==> src/rtl/sat_compare_mux_pkg.sv <==
// ---------------------------------------------------------------------------
// sat_cmp_pkg
// Shared definitions for the saturation A/B comparison stage.
// Contents:
//   mode_e         - output selection modes (raw / enhanced / fixed / sweep)
//   sweep_state_e  - divider sweep FSM encoding
//   RGB565 field widths, pixel position width, signed divider width
// ---------------------------------------------------------------------------
package sat_cmp_pkg;

  // RGB565 field widths; the packed pixel is the sum of the three fields.
  localparam int RGB_R_W = 5;
  localparam int RGB_G_W = 6;
  localparam int RGB_B_W = 5;
  localparam int RGB_W   = RGB_R_W + RGB_G_W + RGB_B_W;

  // Column / divider width and the one-bit-wider signed width used while
  // stepping the divider, so both underflow and overflow stay visible.
  localparam int POS_W = 11;
  localparam int DIV_W = POS_W + 1;

  typedef enum logic [1:0] {
    MODE_RAW   = 2'd0,
    MODE_DST   = 2'd1,
    MODE_SPLIT = 2'd2,
    MODE_SWEEP = 2'd3
  } mode_e;

  typedef enum logic [1:0] {
    SWEEP_HOLD  = 2'd0,
    SWEEP_RIGHT = 2'd1,
    SWEEP_LEFT  = 2'd2
  } sweep_state_e;

endpackage

==> src/rtl/sat_compare_mux_if.sv <==
// ---------------------------------------------------------------------------
// sat_compare_mux_if
// Pixel bus of the comparison stage: the aligned raw/enhanced input streams
// with their timing, the frame configuration pins, and the output stream.
// Modports:
//   master - source side: drives raw_data, dst_data, in_de, in_vs, mode,
//            split_x; receives out_data, out_de, out_vs
//   slave  - comparison stage side (the reverse directions)
// ---------------------------------------------------------------------------
interface sat_compare_mux_if;
  import sat_cmp_pkg::*;

  logic [RGB_W-1:0] raw_data;
  logic [RGB_W-1:0] dst_data;
  logic             in_de;
  logic             in_vs;
  logic [1:0]       mode;
  logic [POS_W-1:0] split_x;
  logic [RGB_W-1:0] out_data;
  logic             out_de;
  logic             out_vs;

  modport master (
    output raw_data, dst_data, in_de, in_vs, mode, split_x,
    input  out_data, out_de, out_vs
  );

  modport slave (
    input  raw_data, dst_data, in_de, in_vs, mode, split_x,
    output out_data, out_de, out_vs
  );

endinterface

==> src/rtl/sat_compare_mux_pos.sv <==
// ---------------------------------------------------------------------------
// pixel_pos_counter
// Tracks the column/line position of the pixel currently presented on a
// DE/VS video stream. Reusable by any overlay stage that needs coordinates.
// Ports:
//   clk, rst_n - pixel clock, asynchronous active-low reset
//   de, vs     - data enable and vertical sync of the incoming stream
//   x          - column of the pixel on the bus this cycle, saturating
//   y          - completed-line count in the current frame, saturating
//   vs_rise    - combinational pulse on the first cycle vs is high
// ---------------------------------------------------------------------------
module pixel_pos_counter
  import sat_cmp_pkg::*;
#(
  parameter int H_ACTIVE = 1280,
  parameter int V_ACTIVE = 720,
  parameter int X_W      = POS_W,
  parameter int Y_W      = $clog2(V_ACTIVE)
) (
  input  logic           clk,
  input  logic           rst_n,
  input  logic           de,
  input  logic           vs,
  output logic [X_W-1:0] x,
  output logic [Y_W-1:0] y,
  output logic           vs_rise
);

  localparam logic [X_W-1:0] X_LAST = X_W'(H_ACTIVE - 1);
  localparam logic [Y_W-1:0] Y_LAST = Y_W'(V_ACTIVE - 1);

  logic de_q;
  logic vs_q;
  logic de_fall;

  assign de_fall = de_q & ~de;
  assign vs_rise = vs & ~vs_q;

  // x holds the column of the pixel on the bus now; it parks at the last
  // column for over-long lines and is cleared during blanking so the next
  // line starts at 0. y counts line ends; a frame start clears it and wins
  // over a coincident line end. vs_q comes out of reset high so a vs that is
  // already high when reset lifts is not mistaken for a new frame.
  always_ff @(posedge clk or negedge rst_n) begin
    if (!rst_n) begin
      x    <= '0;
      y    <= '0;
      de_q <= 1'b0;
      vs_q <= 1'b1;
    end else begin
      de_q <= de;
      vs_q <= vs;

      if (de) begin
        if (x != X_LAST) begin
          x <= x + 1'b1;
        end
      end else begin
        x <= '0;
      end

      if (vs_rise) begin
        y <= '0;
      end else if (de_fall && (y != Y_LAST)) begin
        y <= y + 1'b1;
      end
    end
  end

endmodule

==> src/rtl/sat_compare_mux.sv <==
// ---------------------------------------------------------------------------
// sat_compare_mux
// A/B comparison stage for the saturation enhancement path. Selects per frame
// between the raw stream, the enhanced stream, or a split screen (raw left of
// a divider column, enhanced right, marker colour on the divider). In sweep
// mode the divider bounces across the screen by SWEEP_STEP each frame.
// Ports:
//   clk   - pixel clock
//   rst_n - asynchronous active-low reset
//   bus   - sat_compare_mux_if.slave: raw_data, dst_data, in_de, in_vs,
//           mode, split_x in; out_data, out_de, out_vs out (1 clk latency)
// ---------------------------------------------------------------------------
module sat_compare_mux
  import sat_cmp_pkg::*;
#(
  parameter int               H_ACTIVE   = 1280,
  parameter int               V_ACTIVE   = 720,
  parameter logic [RGB_W-1:0] LINE_COLOR = 16'hFFFF,
  parameter int               SWEEP_STEP = 4
) (
  input  logic                    clk,
  input  logic                    rst_n,
  sat_compare_mux_if.slave        bus
);

  localparam int Y_W = $clog2(V_ACTIVE);

  localparam logic [POS_W-1:0]        X_LAST   = POS_W'(H_ACTIVE - 1);
  localparam logic [POS_W-1:0]        X_MID    = POS_W'(H_ACTIVE / 2);
  localparam logic signed [DIV_W-1:0] DIV_LAST = DIV_W'(H_ACTIVE - 1);
  localparam logic signed [DIV_W-1:0] DIV_STEP = DIV_W'(SWEEP_STEP);
  localparam logic signed [DIV_W-1:0] DIV_ZERO = '0;

  logic [POS_W-1:0]        x;
  logic [Y_W-1:0]          line_y;
  logic                    vs_rise;

  mode_e                   shadow_mode;
  mode_e                   next_mode;
  sweep_state_e            state;
  sweep_state_e            next_state;
  logic [POS_W-1:0]        divider;
  logic [POS_W-1:0]        next_divider;
  logic [POS_W-1:0]        split_clamped;
  logic signed [DIV_W-1:0] div_ext;
  logic signed [DIV_W-1:0] div_up;
  logic signed [DIV_W-1:0] div_dn;
  logic [RGB_W-1:0]        pix_next;

  pixel_pos_counter #(
    .H_ACTIVE (H_ACTIVE),
    .V_ACTIVE (V_ACTIVE),
    .X_W      (POS_W),
    .Y_W      (Y_W)
  ) u_pos (
    .clk     (clk),
    .rst_n   (rst_n),
    .de      (bus.in_de),
    .vs      (bus.in_vs),
    .x       (x),
    .y       (line_y),
    .vs_rise (vs_rise)
  );

  // A divider beyond the visible area would never draw the marker, so the
  // requested column is pulled back onto the last active pixel.
  assign split_clamped = (bus.split_x > X_LAST) ? X_LAST : bus.split_x;

  // Shadow configuration and sweep state. Everything here only moves on a
  // frame start, so the picture never tears part-way down the screen. Reset
  // leaves the stage in raw passthrough with the divider mid-screen.
  always_ff @(posedge clk or negedge rst_n) begin
    if (!rst_n) begin
      state       <= SWEEP_HOLD;
      shadow_mode <= MODE_RAW;
      divider     <= X_MID;
    end else begin
      state       <= next_state;
      shadow_mode <= next_mode;
      divider     <= next_divider;
    end
  end

  // Next-state logic for the sweep. The divider is widened to a signed value
  // before stepping so a step past either edge shows up as >= last column or
  // <= 0, and is then clamped onto the edge while the direction flips.
  always_comb begin
    next_state   = state;
    next_mode    = shadow_mode;
    next_divider = divider;
    div_ext      = $signed({1'b0, divider});
    div_up       = div_ext + DIV_STEP;
    div_dn       = div_ext - DIV_STEP;

    if (vs_rise) begin
      next_mode = mode_e'(bus.mode);
      if (next_mode != MODE_SWEEP) begin
        next_state   = SWEEP_HOLD;
        next_divider = split_clamped;
      end else begin
        case (state)
          SWEEP_HOLD: begin
            next_divider = split_clamped;
            next_state   = SWEEP_RIGHT;
          end
          SWEEP_RIGHT: begin
            if (div_up >= DIV_LAST) begin
              next_divider = X_LAST;
              next_state   = SWEEP_LEFT;
            end else begin
              next_divider = div_up[POS_W-1:0];
            end
          end
          SWEEP_LEFT: begin
            if (div_dn <= DIV_ZERO) begin
              next_divider = '0;
              next_state   = SWEEP_RIGHT;
            end else begin
              next_divider = div_dn[POS_W-1:0];
            end
          end
          default: begin
            next_divider = split_clamped;
            next_state   = SWEEP_HOLD;
          end
        endcase
      end
    end
  end

  // Pixel selection. Blanking is forced to black; in the split modes the
  // divider column itself carries the marker colour, raw sits to its left
  // and enhanced to its right.
  always_comb begin
    pix_next = '0;
    if (bus.in_de) begin
      case (shadow_mode)
        MODE_RAW: pix_next = bus.raw_data;
        MODE_DST: pix_next = bus.dst_data;
        default: begin
          if (x == divider) begin
            pix_next = LINE_COLOR;
          end else if (x < divider) begin
            pix_next = bus.raw_data;
          end else begin
            pix_next = bus.dst_data;
          end
        end
      endcase
    end
  end

  // Output register: data, DE and VS all pass through exactly one stage so
  // the timing stays aligned with the selected pixel.
  always_ff @(posedge clk or negedge rst_n) begin
    if (!rst_n) begin
      bus.out_data <= '0;
      bus.out_de   <= 1'b0;
      bus.out_vs   <= 1'b0;
    end else begin
      bus.out_data <= pix_next;
      bus.out_de   <= bus.in_de;
      bus.out_vs   <= bus.in_vs;
    end
  end

endmodule

==> src/flat_wrapper.sv <==
// flat-port wrapper written by rule: the top's interface ports become plain ports
module sat_compare_mux_flat import sat_cmp_pkg::*;
#(
  parameter int               H_ACTIVE   = 1280,
  parameter int               V_ACTIVE   = 720,
  parameter logic [RGB_W-1:0] LINE_COLOR = 16'hFFFF,
  parameter int               SWEEP_STEP = 4
)
  (clk, rst_n, bus_raw_data, bus_dst_data, bus_in_de, bus_in_vs, bus_mode, bus_split_x, bus_out_data, bus_out_de, bus_out_vs);
  sat_compare_mux_if bus_i ();
  input  logic clk;
  input  logic rst_n;
  input wire logic [$bits(bus_i.raw_data)-1:0] bus_raw_data;
  input wire logic [$bits(bus_i.dst_data)-1:0] bus_dst_data;
  input wire logic [$bits(bus_i.in_de)-1:0] bus_in_de;
  input wire logic [$bits(bus_i.in_vs)-1:0] bus_in_vs;
  input wire logic [$bits(bus_i.mode)-1:0] bus_mode;
  input wire logic [$bits(bus_i.split_x)-1:0] bus_split_x;
  output wire logic [$bits(bus_i.out_data)-1:0] bus_out_data;
  output wire logic [$bits(bus_i.out_de)-1:0] bus_out_de;
  output wire logic [$bits(bus_i.out_vs)-1:0] bus_out_vs;
  assign bus_i.raw_data = bus_raw_data;
  assign bus_i.dst_data = bus_dst_data;
  assign bus_i.in_de = bus_in_de;
  assign bus_i.in_vs = bus_in_vs;
  assign bus_i.mode = bus_mode;
  assign bus_i.split_x = bus_split_x;
  assign bus_out_data = bus_i.out_data;
  assign bus_out_de = bus_i.out_de;
  assign bus_out_vs = bus_i.out_vs;
  sat_compare_mux #(.H_ACTIVE(H_ACTIVE), .V_ACTIVE(V_ACTIVE), .LINE_COLOR(LINE_COLOR), .SWEEP_STEP(SWEEP_STEP)) u_core (.clk(clk), .rst_n(rst_n), .bus(bus_i));
endmodule
==> config.mk <==
export PLATFORM = ihp-sg13g2
export DESIGN_NAME = sat_compare_mux_flat
export DESIGN_NICKNAME = d
export VERILOG_FILES = /design/src/rtl/sat_compare_mux_pkg.sv /design/src/rtl/sat_compare_mux_if.sv /design/src/rtl/sat_compare_mux_pos.sv /design/src/rtl/sat_compare_mux.sv /design/src/flat_wrapper.sv
export SDC_FILE = /design/constraint.sdc
export NUM_CORES = 1
export LEC_CHECK = 0
export BUFFER_PORTS_ARGS = -buffer_cell sg13g2_buf_2
export CAP_MARGIN = 20
export CORE_UTILIZATION = 54
export CTS_CLUSTER_DIAMETER = 80
export DETAILED_ROUTE_END_ITERATION = 10
export HOLD_SLACK_MARGIN = 0.08
export PLACE_DENSITY_LB_ADDON = 0.25
export SLEW_MARGIN = 25
export SYNTH_ARGS = -nofsm -noshare
export SYNTH_HDL_FRONTEND = slang
export SYNTH_SLANG_ARGS = --single-unit
==> constraint.sdc <==
create_clock -name clk -period 2 [get_ports clk]
set_input_delay 0.2 -clock clk [delete_from_list [all_inputs] [get_ports clk]]
set_output_delay 0.2 -clock clk [all_outputs]
set_load 0.02 [all_outputs]
**After elaboration in Yosys (flattened, before gate mapping)**

Cells that the tools add are included.

- Output and inout port bits: 18
- Word-level logic and storage cells: 44
- Flip-flop bits (word level): 45
- Bits of input ports: 49

- Reduce and logical (&&, ||, !) cells: 3
- Muxes and demuxes: 15
- Bitwise gates (word level): 2
- Add/subtract/negate cells: 3
- Equality and inequality tests: 9
- Order comparisons: 4

Operator list:

| operator | number |
|---|---|
| $mux 11 | 6 |
| $mux 16 | 3 |
| $pmux 16 s2 | 1 |
| $pmux 11 s2 | 1 |
| $add 11x3->12 const B | 1 |
| $ge 12x12->1 const B | 1 |
| $le 12x1->1 const B | 1 |
| $sub 11x3->12 const B | 1 |
| $add 11x1->11 const B | 1 |
| $eq 11x11->1 | 1 |
| $gt 11x11->1 const B | 1 |
| $lt 11x11->1 | 1 |
| $ne 11x11->1 const B | 1 |
| $mux 2 | 3 |
| $ne 3x1->1 const B | 2 |
| $pmux 2 s3 | 1 |
| $eq 2x1->1 const B | 2 |
| $logic_not 2->1 | 2 |
| $reduce_and 3->1 | 1 |
| $eq 2x2->1 const B | 1 |
| $ne 2x1->1 const B | 1 |
| $ne 2x2->1 const B | 1 |
| $and 1x1->1 | 1 |
| $not 1->1 | 1 |

**Depth between registers and ports, before layout**

Gate-level depths: netlist of the first run.

- Depth after elaboration: 5
- Depth in mapped cells: 9
- Mapped depth without buffers: 6

**Cells and area by module**

A second synthesis of the first run with hierarchy kept.

- Cell total of the unflattened synthesis: 473
- Area total of the unflattened synthesis: 6860.0 sq um

By module, submodules not included:

| module | seq. area each (sq um) | area each (sq um) | times used | cells an instance |
|---|---|---|---|---|
| sat_compare_mux | 1616.6 | 4800.6 | 1 | 355 |
| pixel_pos_counter | 1126.7 | 2059.3 | 1 | 118 |

**Least setup slack after synthesis of the first run**

Ideal clock, no wire load.

- Path type: register to register
- From: register u_core.divider[6]
- To: register, netlist name u_core.bus.out_data[14]
- Data required time: 1878 ps
- Arrival: 1290 ps
- Stages on the path, launching flop included: 9
- Path slack: 587 ps
- Clock period less this slack: 1413 ps
- Library setup time: 122 ps
- Path buffers: 2
- Cell sequence: dfrbpq_1 buf_16 nor2b_1 or4_1 or4_1 a21oi_2 buf_8 mux2_1 a21oi_2

- Longest elaborated chain between the ends: 5
- Elaborated cells between the ends (all ways): 6
- Classes of those cells: 1 x order compare; 1 x eq/ne; 4 x mux

Ends and longest elaborated chain:

| item | RTL line | RTL |
|---|---|---|
| from (decl) | sat_compare_mux.sv:42 | `logic [POS_W-1:0] divider;` |
| from (signal assigned) | sat_compare_mux.sv:80 | `divider <= next_divider;` |
| $lt 11x11->1 | sat_compare_mux.sv:143 | `end else if (x < divider) begin` |
| $mux 16 | sat_compare_mux.sv:143 |  |
| $mux 16 * | sat_compare_mux.sv:141 | `if (x == divider) begin` |
| $pmux 16 s2 * | sat_compare_mux.sv:137 | `case (shadow_mode)` |
| $mux 16 * | sat_compare_mux.sv:136 | `if (bus.in_de) begin` |
| via u_core.pix_next[14] | sat_compare_mux.sv:48 | `logic [RGB_W-1:0] pix_next;` |

The timed path passes the listed nets; every way through them passes the cells marked *.
A chain may end at the register's enable or synchronous reset.

**Worst setup path after layout of the first run**

- From: register u_core.divider[6]
- To: register u_core.divider[7]

- Longest elaborated chain between the ends: 5
- Elaborated cells between the ends (all ways): 8
- Classes of those cells: 2 x add/sub; 2 x order compare; 4 x mux

Ends and longest elaborated chain:

| item | RTL line | RTL |
|---|---|---|
| $sub 11x3->12 / $add 11x3->12 (equally long branches) | sat_compare_mux.sv:93, sat_compare_mux.sv:92 |  |
| $le 12x1->1 / $ge 12x12->1 (equally long branches) | sat_compare_mux.sv:115, sat_compare_mux.sv:107 |  |
| $mux 11, on equally long branches | sat_compare_mux.sv:115, sat_compare_mux.sv:107 |  |
| $pmux 11 s2 * | sat_compare_mux.sv:101 | `case (state)` |
| $mux 11 * | sat_compare_mux.sv:97 | `if (next_mode != MODE_SWEEP) begin` |

Mark *: on every way between the ends. The rest lies on a longest branch, timed or not.

==> results of run 1 <==
==> kinds of logic (layout without fill, tap and decap cells) <==
logic type                count (synthesis)  after routing  synth area share (%)
and+or+nand+nor                         136            136                 21.16
AOI/OAI and AO/OA                       112            112                 20.26
buffers and inverters                    68            158                 9.198
DFF                                      45             45                 38.54
muxes                                    20             20                 6.534
xor gates and xnor gates                 17             17                 4.313
==> cells in the final DEF (no fill, tap or decap), drive strengths merged, types with 11 or more instances in the layout <==
cell    netlist  routed
inv          46      49
o21ai        44      44
mux2         20      20
nand2        22      22
dfrbpq       45      45
buf          21     108
nor2b        13      13
nand2b       13      13
nor2         36      36
nand3        11      11
a221oi       11      11
a21oi        48      48
==> final timing paths <==
kind | end | cells past startpoint | start
max reg2reg | u_core.divider[7] | 8 | u_core.divider[6]
min | u_core.bus.out_de | 1 | bus_in_de
max in group asynchronous | u_core.shadow_mode[0] | 3 | rst_n
max | u_core.divider[7] | 8 | u_core.divider[6]
min in group asynchronous | u_core.divider[8] | 1 | rst_n
min reg2reg | u_core.state[1] | 2 | u_core.state[1]
==> stage by stage <==
| step | setup slack, ns | instances |
|---|---|---|
| floorplan | 0.5875 | 398 |
| global placement | 0.4773 | 475 |
| detailed placement | 0.4170 | 475 |
| CTS | 0.3938 | 488 |
| global route | 0.2392 | 488 |
| finish | 0.3839 | 488 |
==> state kept, by name (all words and copies together), names as in the netlist <==
name / cells
u_core.bus.out_vs: 1
u_core.state: 2
u_core.shadow_mode: 2
u_core.bus.out_de: 1
u_core.u_pos.x: 11
u_core.divider: 11
u_core.u_pos.vs_q: 1
u_core.bus.out_data: 16
==> report_power, final <==
group | switching (mW) | total [mW] | internal, mW
Clock | 0.196 | 0.366 | 0.170
Sequential | 0.0500 | 1.36 | 1.31
Combinational | 0.249 | 0.430 | 0.180
Total | 0.496 | 2.15 | 1.66
==> repair_timing <==
item / in CTS / in global routing
resized for setup: 0 / 0
hold buffers: 1 / 0
endpoints found under the hold margin: 1 / 0
setup buffers: 0 / 0
==> per-layer routing <==
metal / vias to the layer above / track usage, % / share of wire [%]
Metal1: 1570 / - / -
Metal2: 1293 / 22.96 / 56
Metal3: 101 / 11.50 / 39
Metal4: 0 / 0.02427 / 4.5
Metal5: - / 0 / 0
==> cell type report <==
cell class / count / area [um2] / share of cell area (%)
repair buffers: 100 / 863.7 / 13.38
clock inverters: 3 / 16.33 / 0.2530
multi-input cells: 285 / 2990 / 46.32
inverters: 46 / 250.4 / 3.879
clock buffers: 9 / 130.6 / 2.024
flip-flops and latches: 45 / 2205 / 34.15
==> metrics.txt, run 1 <==
DRT Pass-1 Iters=5; DRC Markers=0; worst min-delay path class=in2reg; number of nets with antenna violations after routing=0; Vias/cell=6.074; Placed Area=approximately 6300 um2; Syn Area/Cell=14.37 um2; wl on Metal2=6.455 mm; Tap Count=0; crit path DAT=between 1.5 and 2 ns; run status=completed; final instance area=6456 um2; Cell Area, Synth=5721 um2; top cells by area, synth=dfrbpq_1, o21ai_1, a21oi_1; Period minus WS final=1.616 ns; number of synthesis warnings=1; initial antenna violation count=0; routed length per placed instance=about 24 um; WL Metal3=about 4.5 mm; worst endpoint required time=roughly 2.1 ns; Slew @ Worst Pin=slightly above 0.4 ns; Placement Rows=26; Die Y=~140 um; LEAKAGE=about 260 nW; Layout Area Growth over Synthesis=12.84%; root buf cell=buf_4; part of the cycle the worst path needs=80.80%; cell count after synthesis=around 400; post-synthesis sequential area ratio=around two fifths; final hold violation count=0; share of layout cells above drive strength 1=between 10% and 20%; VDD IR max=~0.0031 V; I/O pins=67; Fill cells=538; area share of the largest cell type after synthesis=between 30% and 40%; Setup Viol. Count Final=0; nets=between 500 and 600; largest fanout on the critical path=8; H-tree depth=3; Starting Density=around 57%; first-pass GRT wire length=about 19 mm; # clock sinks=45; most common cell in the netlist=inv_1; Final Max Tran Viols=0; #FFs+latches synth=45; synthesized net count=around 450; DP HPWL=slightly above 9 mm; total track usage=8.250%; RSZ-0062 raised after global routing=no; final hold slack=approximately 0.11 ns; Placer Congestion=approximately 0.52; area leader, netlist=dfrbpq_1; PortBufs=66; Die W=between 100 and 150 um; maximum clock rate=just over 0.6 GHz; CP Buf/Inv Count=2; clock buffer depth=2; Overflow after GRT=0; pwr/cell area=about 330 nW/um2; Worst-Skew Late Latency=0.23 ns; largest net degree at the start of global routing=9; total CTS buffers=9; slowest CP cell=a221oi_1; CP max stage delay=between 0.2 and 0.25 ns; critical path endpoint category=flip-flop; most instantiated cells after synthesis=inv_1, dfrbpq_1, o21ai_1; Post-Route WL=11.47 mm; crit-path cells=buf_1 > nand3b_1 > or3_1 > a221oi_1 > buf_1 > a221oi_1 > o21ai_1 > o21ai_1; R2R Setup Slk=~0.38 ns; Tot Pwr=roughly 2.2 mW; max_slew headroom=~84%; vias in the first global route=about 2900; initial drt markers=around 170; Clk pin slew, worst setup/hold paths=around 0.050 ns; Final Core Density=64.25%; Vias=2964; DR WL Metal4=~500 um; Max Cap Viol=0; Antenna Cells=0; Core ar.=roughly 10000 um2; Final TNS setup=0 ns; Netlist cell types=34; Main synth FF type=dfrbpq_1; skew final=0.007586 ns; Setup Crit Path Kind=reg2reg; TritonCTS clock tree=done; max-fanout violation count=0; type of origin of the critical path=flip-flop; Die ar.=between 15000 and 20000 um2; delay-heaviest family, CP=compound AO/OA/AOI/OAI gates
No activity file was read; power rests on OpenSTA's default activity.
==> inputs of run 2 (changes only) <==
--- a/config.mk
+++ b/config.mk
@@ -5,6 +5,7 @@
 export SDC_FILE = /design/constraint.sdc
 export NUM_CORES = 1
 export LEC_CHECK = 0
+export ABC_AREA = 1
 export BUFFER_PORTS_ARGS = -buffer_cell sg13g2_buf_2
 export CAP_MARGIN = 20
 export CORE_UTILIZATION = 54
==> constraint.sdc (replaced) <==
create_clock -name clk -period 1.6 [get_ports clk]
set_input_delay 0.16 -clock clk [delete_from_list [all_inputs] [get_ports clk]]
set_output_delay 0.16 -clock clk [all_outputs]
set_load 0.02 [all_outputs]
==> run 2 against run 1 <==
Fmax grew 7.3%. Power grew 24%. Sequential share of layout area grew 0.92 points. Non-clock buffer count grew 21. Via count grew 6.8%. Sequential cell count is the same. Combinational power grew 18%. First-iteration DRC count grew 71%. Critical path type unchanged. Critical endpoint is now u_core.divider[2]. Largest cell class unchanged. Highest routed layer unchanged.
==> metrics.txt, run 2 <==
commonest cells after routing, fill and taps aside=nand2_1, buf_2, buf_1; simple-gate share of the synthesized area=between 30% and 40%; Final Core Density=between 60% and 70%; Setup Crit Path Kind=reg2reg; nets=about 560; Slew @ Worst Pin=about 0.32 ns; LEAKAGE=between 200 and 250 nW; maximum clock rate=roughly 0.66 GHz; skew final=approximately 0.0042 ns; max_slew headroom=approximately 87%; Netlist cell types=29; Die ar.=between 15000 and 20000 um2; largest fanout on the critical path=4; final instance area=~6300 um2; area leader, netlist=dfrbpq_1; Final WS setup=0.09361 ns; type of origin of the critical path=flip-flop; run status=completed; final hold violation count=0; Core ar.=between 9000 and 10000 um2; Clk pin slew, worst setup/hold paths=about 0.05 ns; WL Metal3=4.856 mm; Worst-Skew Late Latency=~0.23 ns; worst endpoint required time=approximately 1.7 ns; part of the cycle the worst path needs=a little over nine tenths; number of synthesis warnings=1; number of nets with antenna violations after routing=0; Cell Area, Synth=about 5200 um2; H-tree depth=3; Die Y=133.3 um; initial drt markers=295; final cell count without fillers=~520; CP max stage delay=about 0.22 ns; Final TNS setup=0 ns; Fill cells=500; pre-CTS setup slack=0.05282 ns; DR WL Metal4=about 750 um; Antenna Cells=0; Main synth FF type=dfrbpq_1; worst min-delay path class=in2async; Largest Register=u_core.bus.out_data; DP HPWL=approximately 9.3 mm; slowest CP cell=dfrbpq_1; TritonCTS clock tree=done; total track usage=9.217%; DRC Markers=0; Die W=133.3 um; critical path endpoint category=flip-flop; wl on Metal2=6.225 mm; Placer Congestion=around 0.49; Max Cap Viol=0; # clock sinks=45; multi-input logic area=between 2000 and 3000 um2; Tot Pwr=roughly 2.7 mW; Most Frequent Cell on Critical Path=nand3_1; Layout Area Growth over Synthesis=20.72%; Largest regs=u_core.bus.out_data x16, u_core.divider x11, u_core.u_pos.x x11; root buf cell=buf_4; Reg area=2210 um2; initial antenna violation count=0; Placement Rows=25; placed cells=489; Syn Area/Cell=about 13 um2; largest net degree at the start of global routing=9; Post-Route WL=approximately 12 mm; synthesized net count=between 400 and 500; mux contribution to synthesized area=less than 1%; RSZ-0062 raised after global routing=yes; DRT Pass-1 Iters=4; max-fanout violation count=0; Vias=3167; Starting Density=between 50% and 60%; post-synthesis sequential area ratio=a little over two fifths; crit-path cells=nand3_1 > nor2_2 > nand2_2 > nor2_2 > nand3_1 > xnor2_1 > buf_1 > nand3_1 > a21oi_1 > o21ai_1 > a22oi_1; Final Max Tran Viols=0; share of layout cells above drive strength 1=a little over a fifth; clock buffer depth=2; first-pass GRT wire length=18.74 mm; crit path DAT=between 1.5 and 2 ns; routed length per placed instance=about 23 um; top cells by area, synth=dfrbpq_1, nand2_1, nand3_1; Overflow after GRT=0; PortBufs=66; total CTS buffers=9; cell count after synthesis=roughly 400; I/O pins=67; vias in the first global route=3092; Setup Viol. Count Final=0; Tap Count=0; Placed Area=around 6000 um2; Compound-Gate Fraction of Synth Area=roughly 18%; most common cell in the netlist=nand2_1; largest family of logic cells by synthesized area=simple AND/OR/NAND/NOR gates; #FFs+latches synth=45; Largest register FFs=16; Vias/cell=slightly above 6; pwr/cell area=~420 nW/um2; Period minus WS final=~1.5 ns; area share of the largest cell type after synthesis=a little over two fifths; VDD IR max=0.004415 V; xor-xnor portion of the synthesized cell area=1.112%; most instantiated cells after synthesis=nand2_1, dfrbpq_1, inv_1, nand3_1, o21ai_1; final hold slack=0.1240 ns
run 2: cell families (layout without fill, tap and decap cells):
group           Yosys count  in the layout
buf+inv                  60            178
xor+xnor                  4              4
mux                       2              2
flops                    45             45
simple gates            189            189
compound gates           97             97
run 2: routing by layer:
metal	up-vias	global-route usage [%]	share of wire (%)
Metal5	-	0	0
Metal4	0	0.3178	6.3
Metal3	118	13.39	41
Metal2	1433	24.58	53
Metal1	1616	-	-
run 2: worst max-delay path: cells and delay by family (launching register included):
family                    cells  cell delay, ns
buffers and inverters         1            0.12
and+or+nand+nor               6            0.65
xor gates and xnor gates      1            0.15
DFF                           1            0.22
AOI/OAI and AO/OA             3            0.23
run 2: area by class of cell:
type / instances / area share [%]
repair buffers: 121 / 16.44
multi-input cells: 292 / 42.15
clock inverters: 3 / 0.2591
clock buffers: 9 / 2.073
inverters: 45 / 4.002
flip-flops and latches: 45 / 35.07
run 2: final timing paths:
check,start,to,slack (ns),cells past startpoint
worst max-delay path,u_core.divider[3],u_core.divider[2],0.09,11
worst min-delay path,rst_n,u_core.divider[5],0.12,1
worst max register to register,u_core.divider[3],u_core.divider[2],0.09,11
worst min register to register,u_core.state[0],u_core.state[0],0.32,2
max in group asynchronous,rst_n,u_core.bus.out_data[15],0.94,3
min in group clk,bus_mode[1],u_core.shadow_mode[1],0.14,2
run 2: timing repair:
item / CTS / global route
endpoints found under the setup margin: 0 / 31
resized for setup: 0 / 9
setup buffers: 0 / 12
hold endpoints to repair: 3 / 0
hold buffers: 2 / 0
run 2: where the power goes:
part           internal [mW]  switching [mW]
clock                  0.212           0.253
combinational          0.201           0.305
sequential              1.64          0.0510
total                   2.05           0.609
==> inputs of run 3 (changes only) <==
--- a/config.mk
+++ b/config.mk
@@ -8,7 +8,7 @@
 export ABC_AREA = 1
 export BUFFER_PORTS_ARGS = -buffer_cell sg13g2_buf_2
 export CAP_MARGIN = 20
-export CORE_UTILIZATION = 54
+export CORE_UTILIZATION = 30
 export CTS_CLUSTER_DIAMETER = 80
 export DETAILED_ROUTE_END_ITERATION = 10
 export HOLD_SLACK_MARGIN = 0.08
==> run 3 against run 2 <==
Global-route usage shrank 3.0 points. Sequential cell count unchanged. Final area is 3.3% higher. Combinational power increased by 2%. Critical path type unchanged. Critical endpoint is now u_core.divider[6]. Largest power group unchanged. Highest routed layer unchanged.
==> metrics.txt, run 3 (synthesis gave the netlist of run 2 again) <==
DRC Markers=0; nets=approximately 600; maximum clock rate=between 0.6 and 0.7 GHz; clock group share of total power=around 18%; clock buffer depth=2; total CTS buffers=9; WL Metal3=roughly 5.4 mm; multi-input logic area=approximately 2700 um2; CP max stage delay=0.22 ns; RSZ-0062 raised after global routing=yes; # clock sinks=45; Max Cap Viol=0; switching share of power=roughly 23%; Largest Register=u_core.bus.out_data; crit path DAT=between 1.5 and 2 ns; wl on Metal2=7.178 mm; part of the cycle the worst path needs=~96%; largest net degree at the start of global routing=9; Most Frequent Cell on Critical Path=nand3_1; Worst-Skew Late Latency=about 0.24 ns; Largest register FFs=16; Period minus WS final=around 1.5 ns; Placer Congestion=0.5306; Layout Area Growth over Synthesis=24.75%; Clk pin slew, worst setup/hold paths=0.05 ns; crit-path cells=nand3_1 > nor2_2 > nand2_2 > nor2_2 > nand3_1 > xnor2_1 > buf_1 > nand3_1 > buf_4 > a21o_1 > a22oi_1; commonest non-fill, non-tap cell in the layout=buf_2; PortBufs=66; Final Max Tran Viols=0; slowest CP cell=dfrbpq_2; final hold violation count=0; number of nets with antenna violations after routing=0; Placement Rows=34; vias in the first global route=~3100; DP HPWL=10.25 mm; first-pass GRT wire length=19.84 mm; Internal Power=2.057 mW; initial drt markers=between 200 and 300; critical path endpoint category=flip-flop; Reg power frac=63.0%; max-fanout violation count=0; Setup Viol. Count Final=0; run status=completed; largest fanout on the critical path=5; worst min-delay path class=in2reg; DR WL Metal4=489 um; worst endpoint required time=between 1.5 and 2 ns; skew final=about 0.012 ns; DRT Pass-1 Iters=4; Fill cells=1114; Die ar.=27860 um2; Tap Count=0; Vias/cell=5.911; VDD IR max=~0.0061 V; Slew @ Worst Pin=just over 0.3 ns; share of layout cells above drive strength 1=23.65%; Overflow after GRT=0; Core ar.=about 17000 um2; root buf cell=buf_4; I/O pins=between 60 and 70; Setup Crit Path Kind=reg2reg; combinational power share=around a fifth; type of origin of the critical path=flip-flop; Psw=621.5 uW; total track usage=about 6.2%; Vias=3174; placed cells=~490; TritonCTS clock tree=done; pwr/cell area=a little over 400 nW/um2; commonest cells after routing, fill and taps aside=buf_2, nand2_1, buf_1; Reg area=between 2000 and 2500 um2; Final TNS setup=0 ns; Starting Density=30.88%; initial antenna violation count=0; H-tree depth=3; Post-Route WL=13.04 mm; max_slew headroom=between 80% and 90%; LEAKAGE=~670 nW; Antenna Cells=0; final cell count without fillers=537; Die W=approximately 170 um; Die Y=approximately 170 um; routed length per placed instance=between 20 and 25 um; Largest regs=u_core.bus.out_data x16, u_core.divider x11, u_core.u_pos.x x11
## run 3: cell count changes in the layout (fill, tap and decap cells not counted), moves of 2 or more
cell | previous run | this run
dfrbpq_1 | 42 | 40
dfrbpq_2 | 3 | 5
buf_2 | 69 | 71
inv_2 | 4 | 12
buf_4 | 11 | 13
buf_1 | 48 | 67
inv_1 | 44 | 35
## run 3: critical path: cells and delay by family (launching register included)
kind	cells	cell delay, ns
AOI/OAI and AO/OA	2	0.20
xor gates and xnor gates	1	0.17
buffers and inverters	2	0.21
DFF	1	0.22
and+or+nand+nor	6	0.60
## run 3: power groups by stage
stage	sequential, mW	clock [mW]	combinational [mW]
2_1_floorplan	1.72	0	0.262
3_3_place_gp	1.70	0	0.493
3_5_place_dp	1.70	0	0.497
4_1_cts	1.68	0.492	0.501
5_1_grt	1.70	0.537	0.572
6_report	1.69	0.473	0.518
## run 3: final cells by class
cell class                 count  area share (%)
multi-input combinational    292           41.07
clock buffer                   9           2.006
sequential                    45           33.99
timing repair buffer         143           18.50
inverter                      45           4.179
clock inverter                 3          0.2508
## run 3: path summary, 6_finish.rpt
kind	from	end	slack (ns)	depth (start not counted)
worst max-delay path	u_core.divider[2]	u_core.divider[6]	0.07	11
worst min-delay path	bus_in_de	u_core.u_pos.x[10]	0.12	3
worst max register to register	u_core.divider[2]	u_core.divider[6]	0.07	11
worst min register to register	u_core.state[0]	u_core.state[0]	0.31	2
max in group asynchronous	rst_n	u_core.bus.out_data[4]	0.95	3
min in group asynchronous	rst_n	u_core.divider[1]	0.17	1
## run 3: per-stage QoR
step	power [mW]	hold WS (ns)	util [%]	cell area, um2	setup WS, ns
final	2.680	0.1219	38.53	6512	0.06502
after CTS	2.678	0.1059	36.57	6182	0.02928
after floorplan	1.987	0.1922	-	5220	0.1803
after detailed placement	2.201	0.2720	35.61	6018	0.05287
after global placement	2.198	0.2710	35.61	6018	0.08934
after global routing	2.806	0.1065	38.53	6512	-0.07278
## run 3: per-layer routing
layer / track usage (%) / part of all wire [%] / vias up
Metal1: - / - / 1665
Metal2: 16.41 / 55 / 1426
Metal3: 8.994 / 41 / 83
Metal5: 0 / 0 / -
Metal4: 0.2945 / 3.8 / 0
## run 3: what timing repair did
| action | in CTS | in global routing |
|---|---|---|
| setup endpoints to repair | 0 | 37 |
| setup buffers | 0 | 33 |
| hold endpoints to repair | 2 | 0 |
| resized for setup | 0 | 29 |
| hold buffers | 1 | 0 |
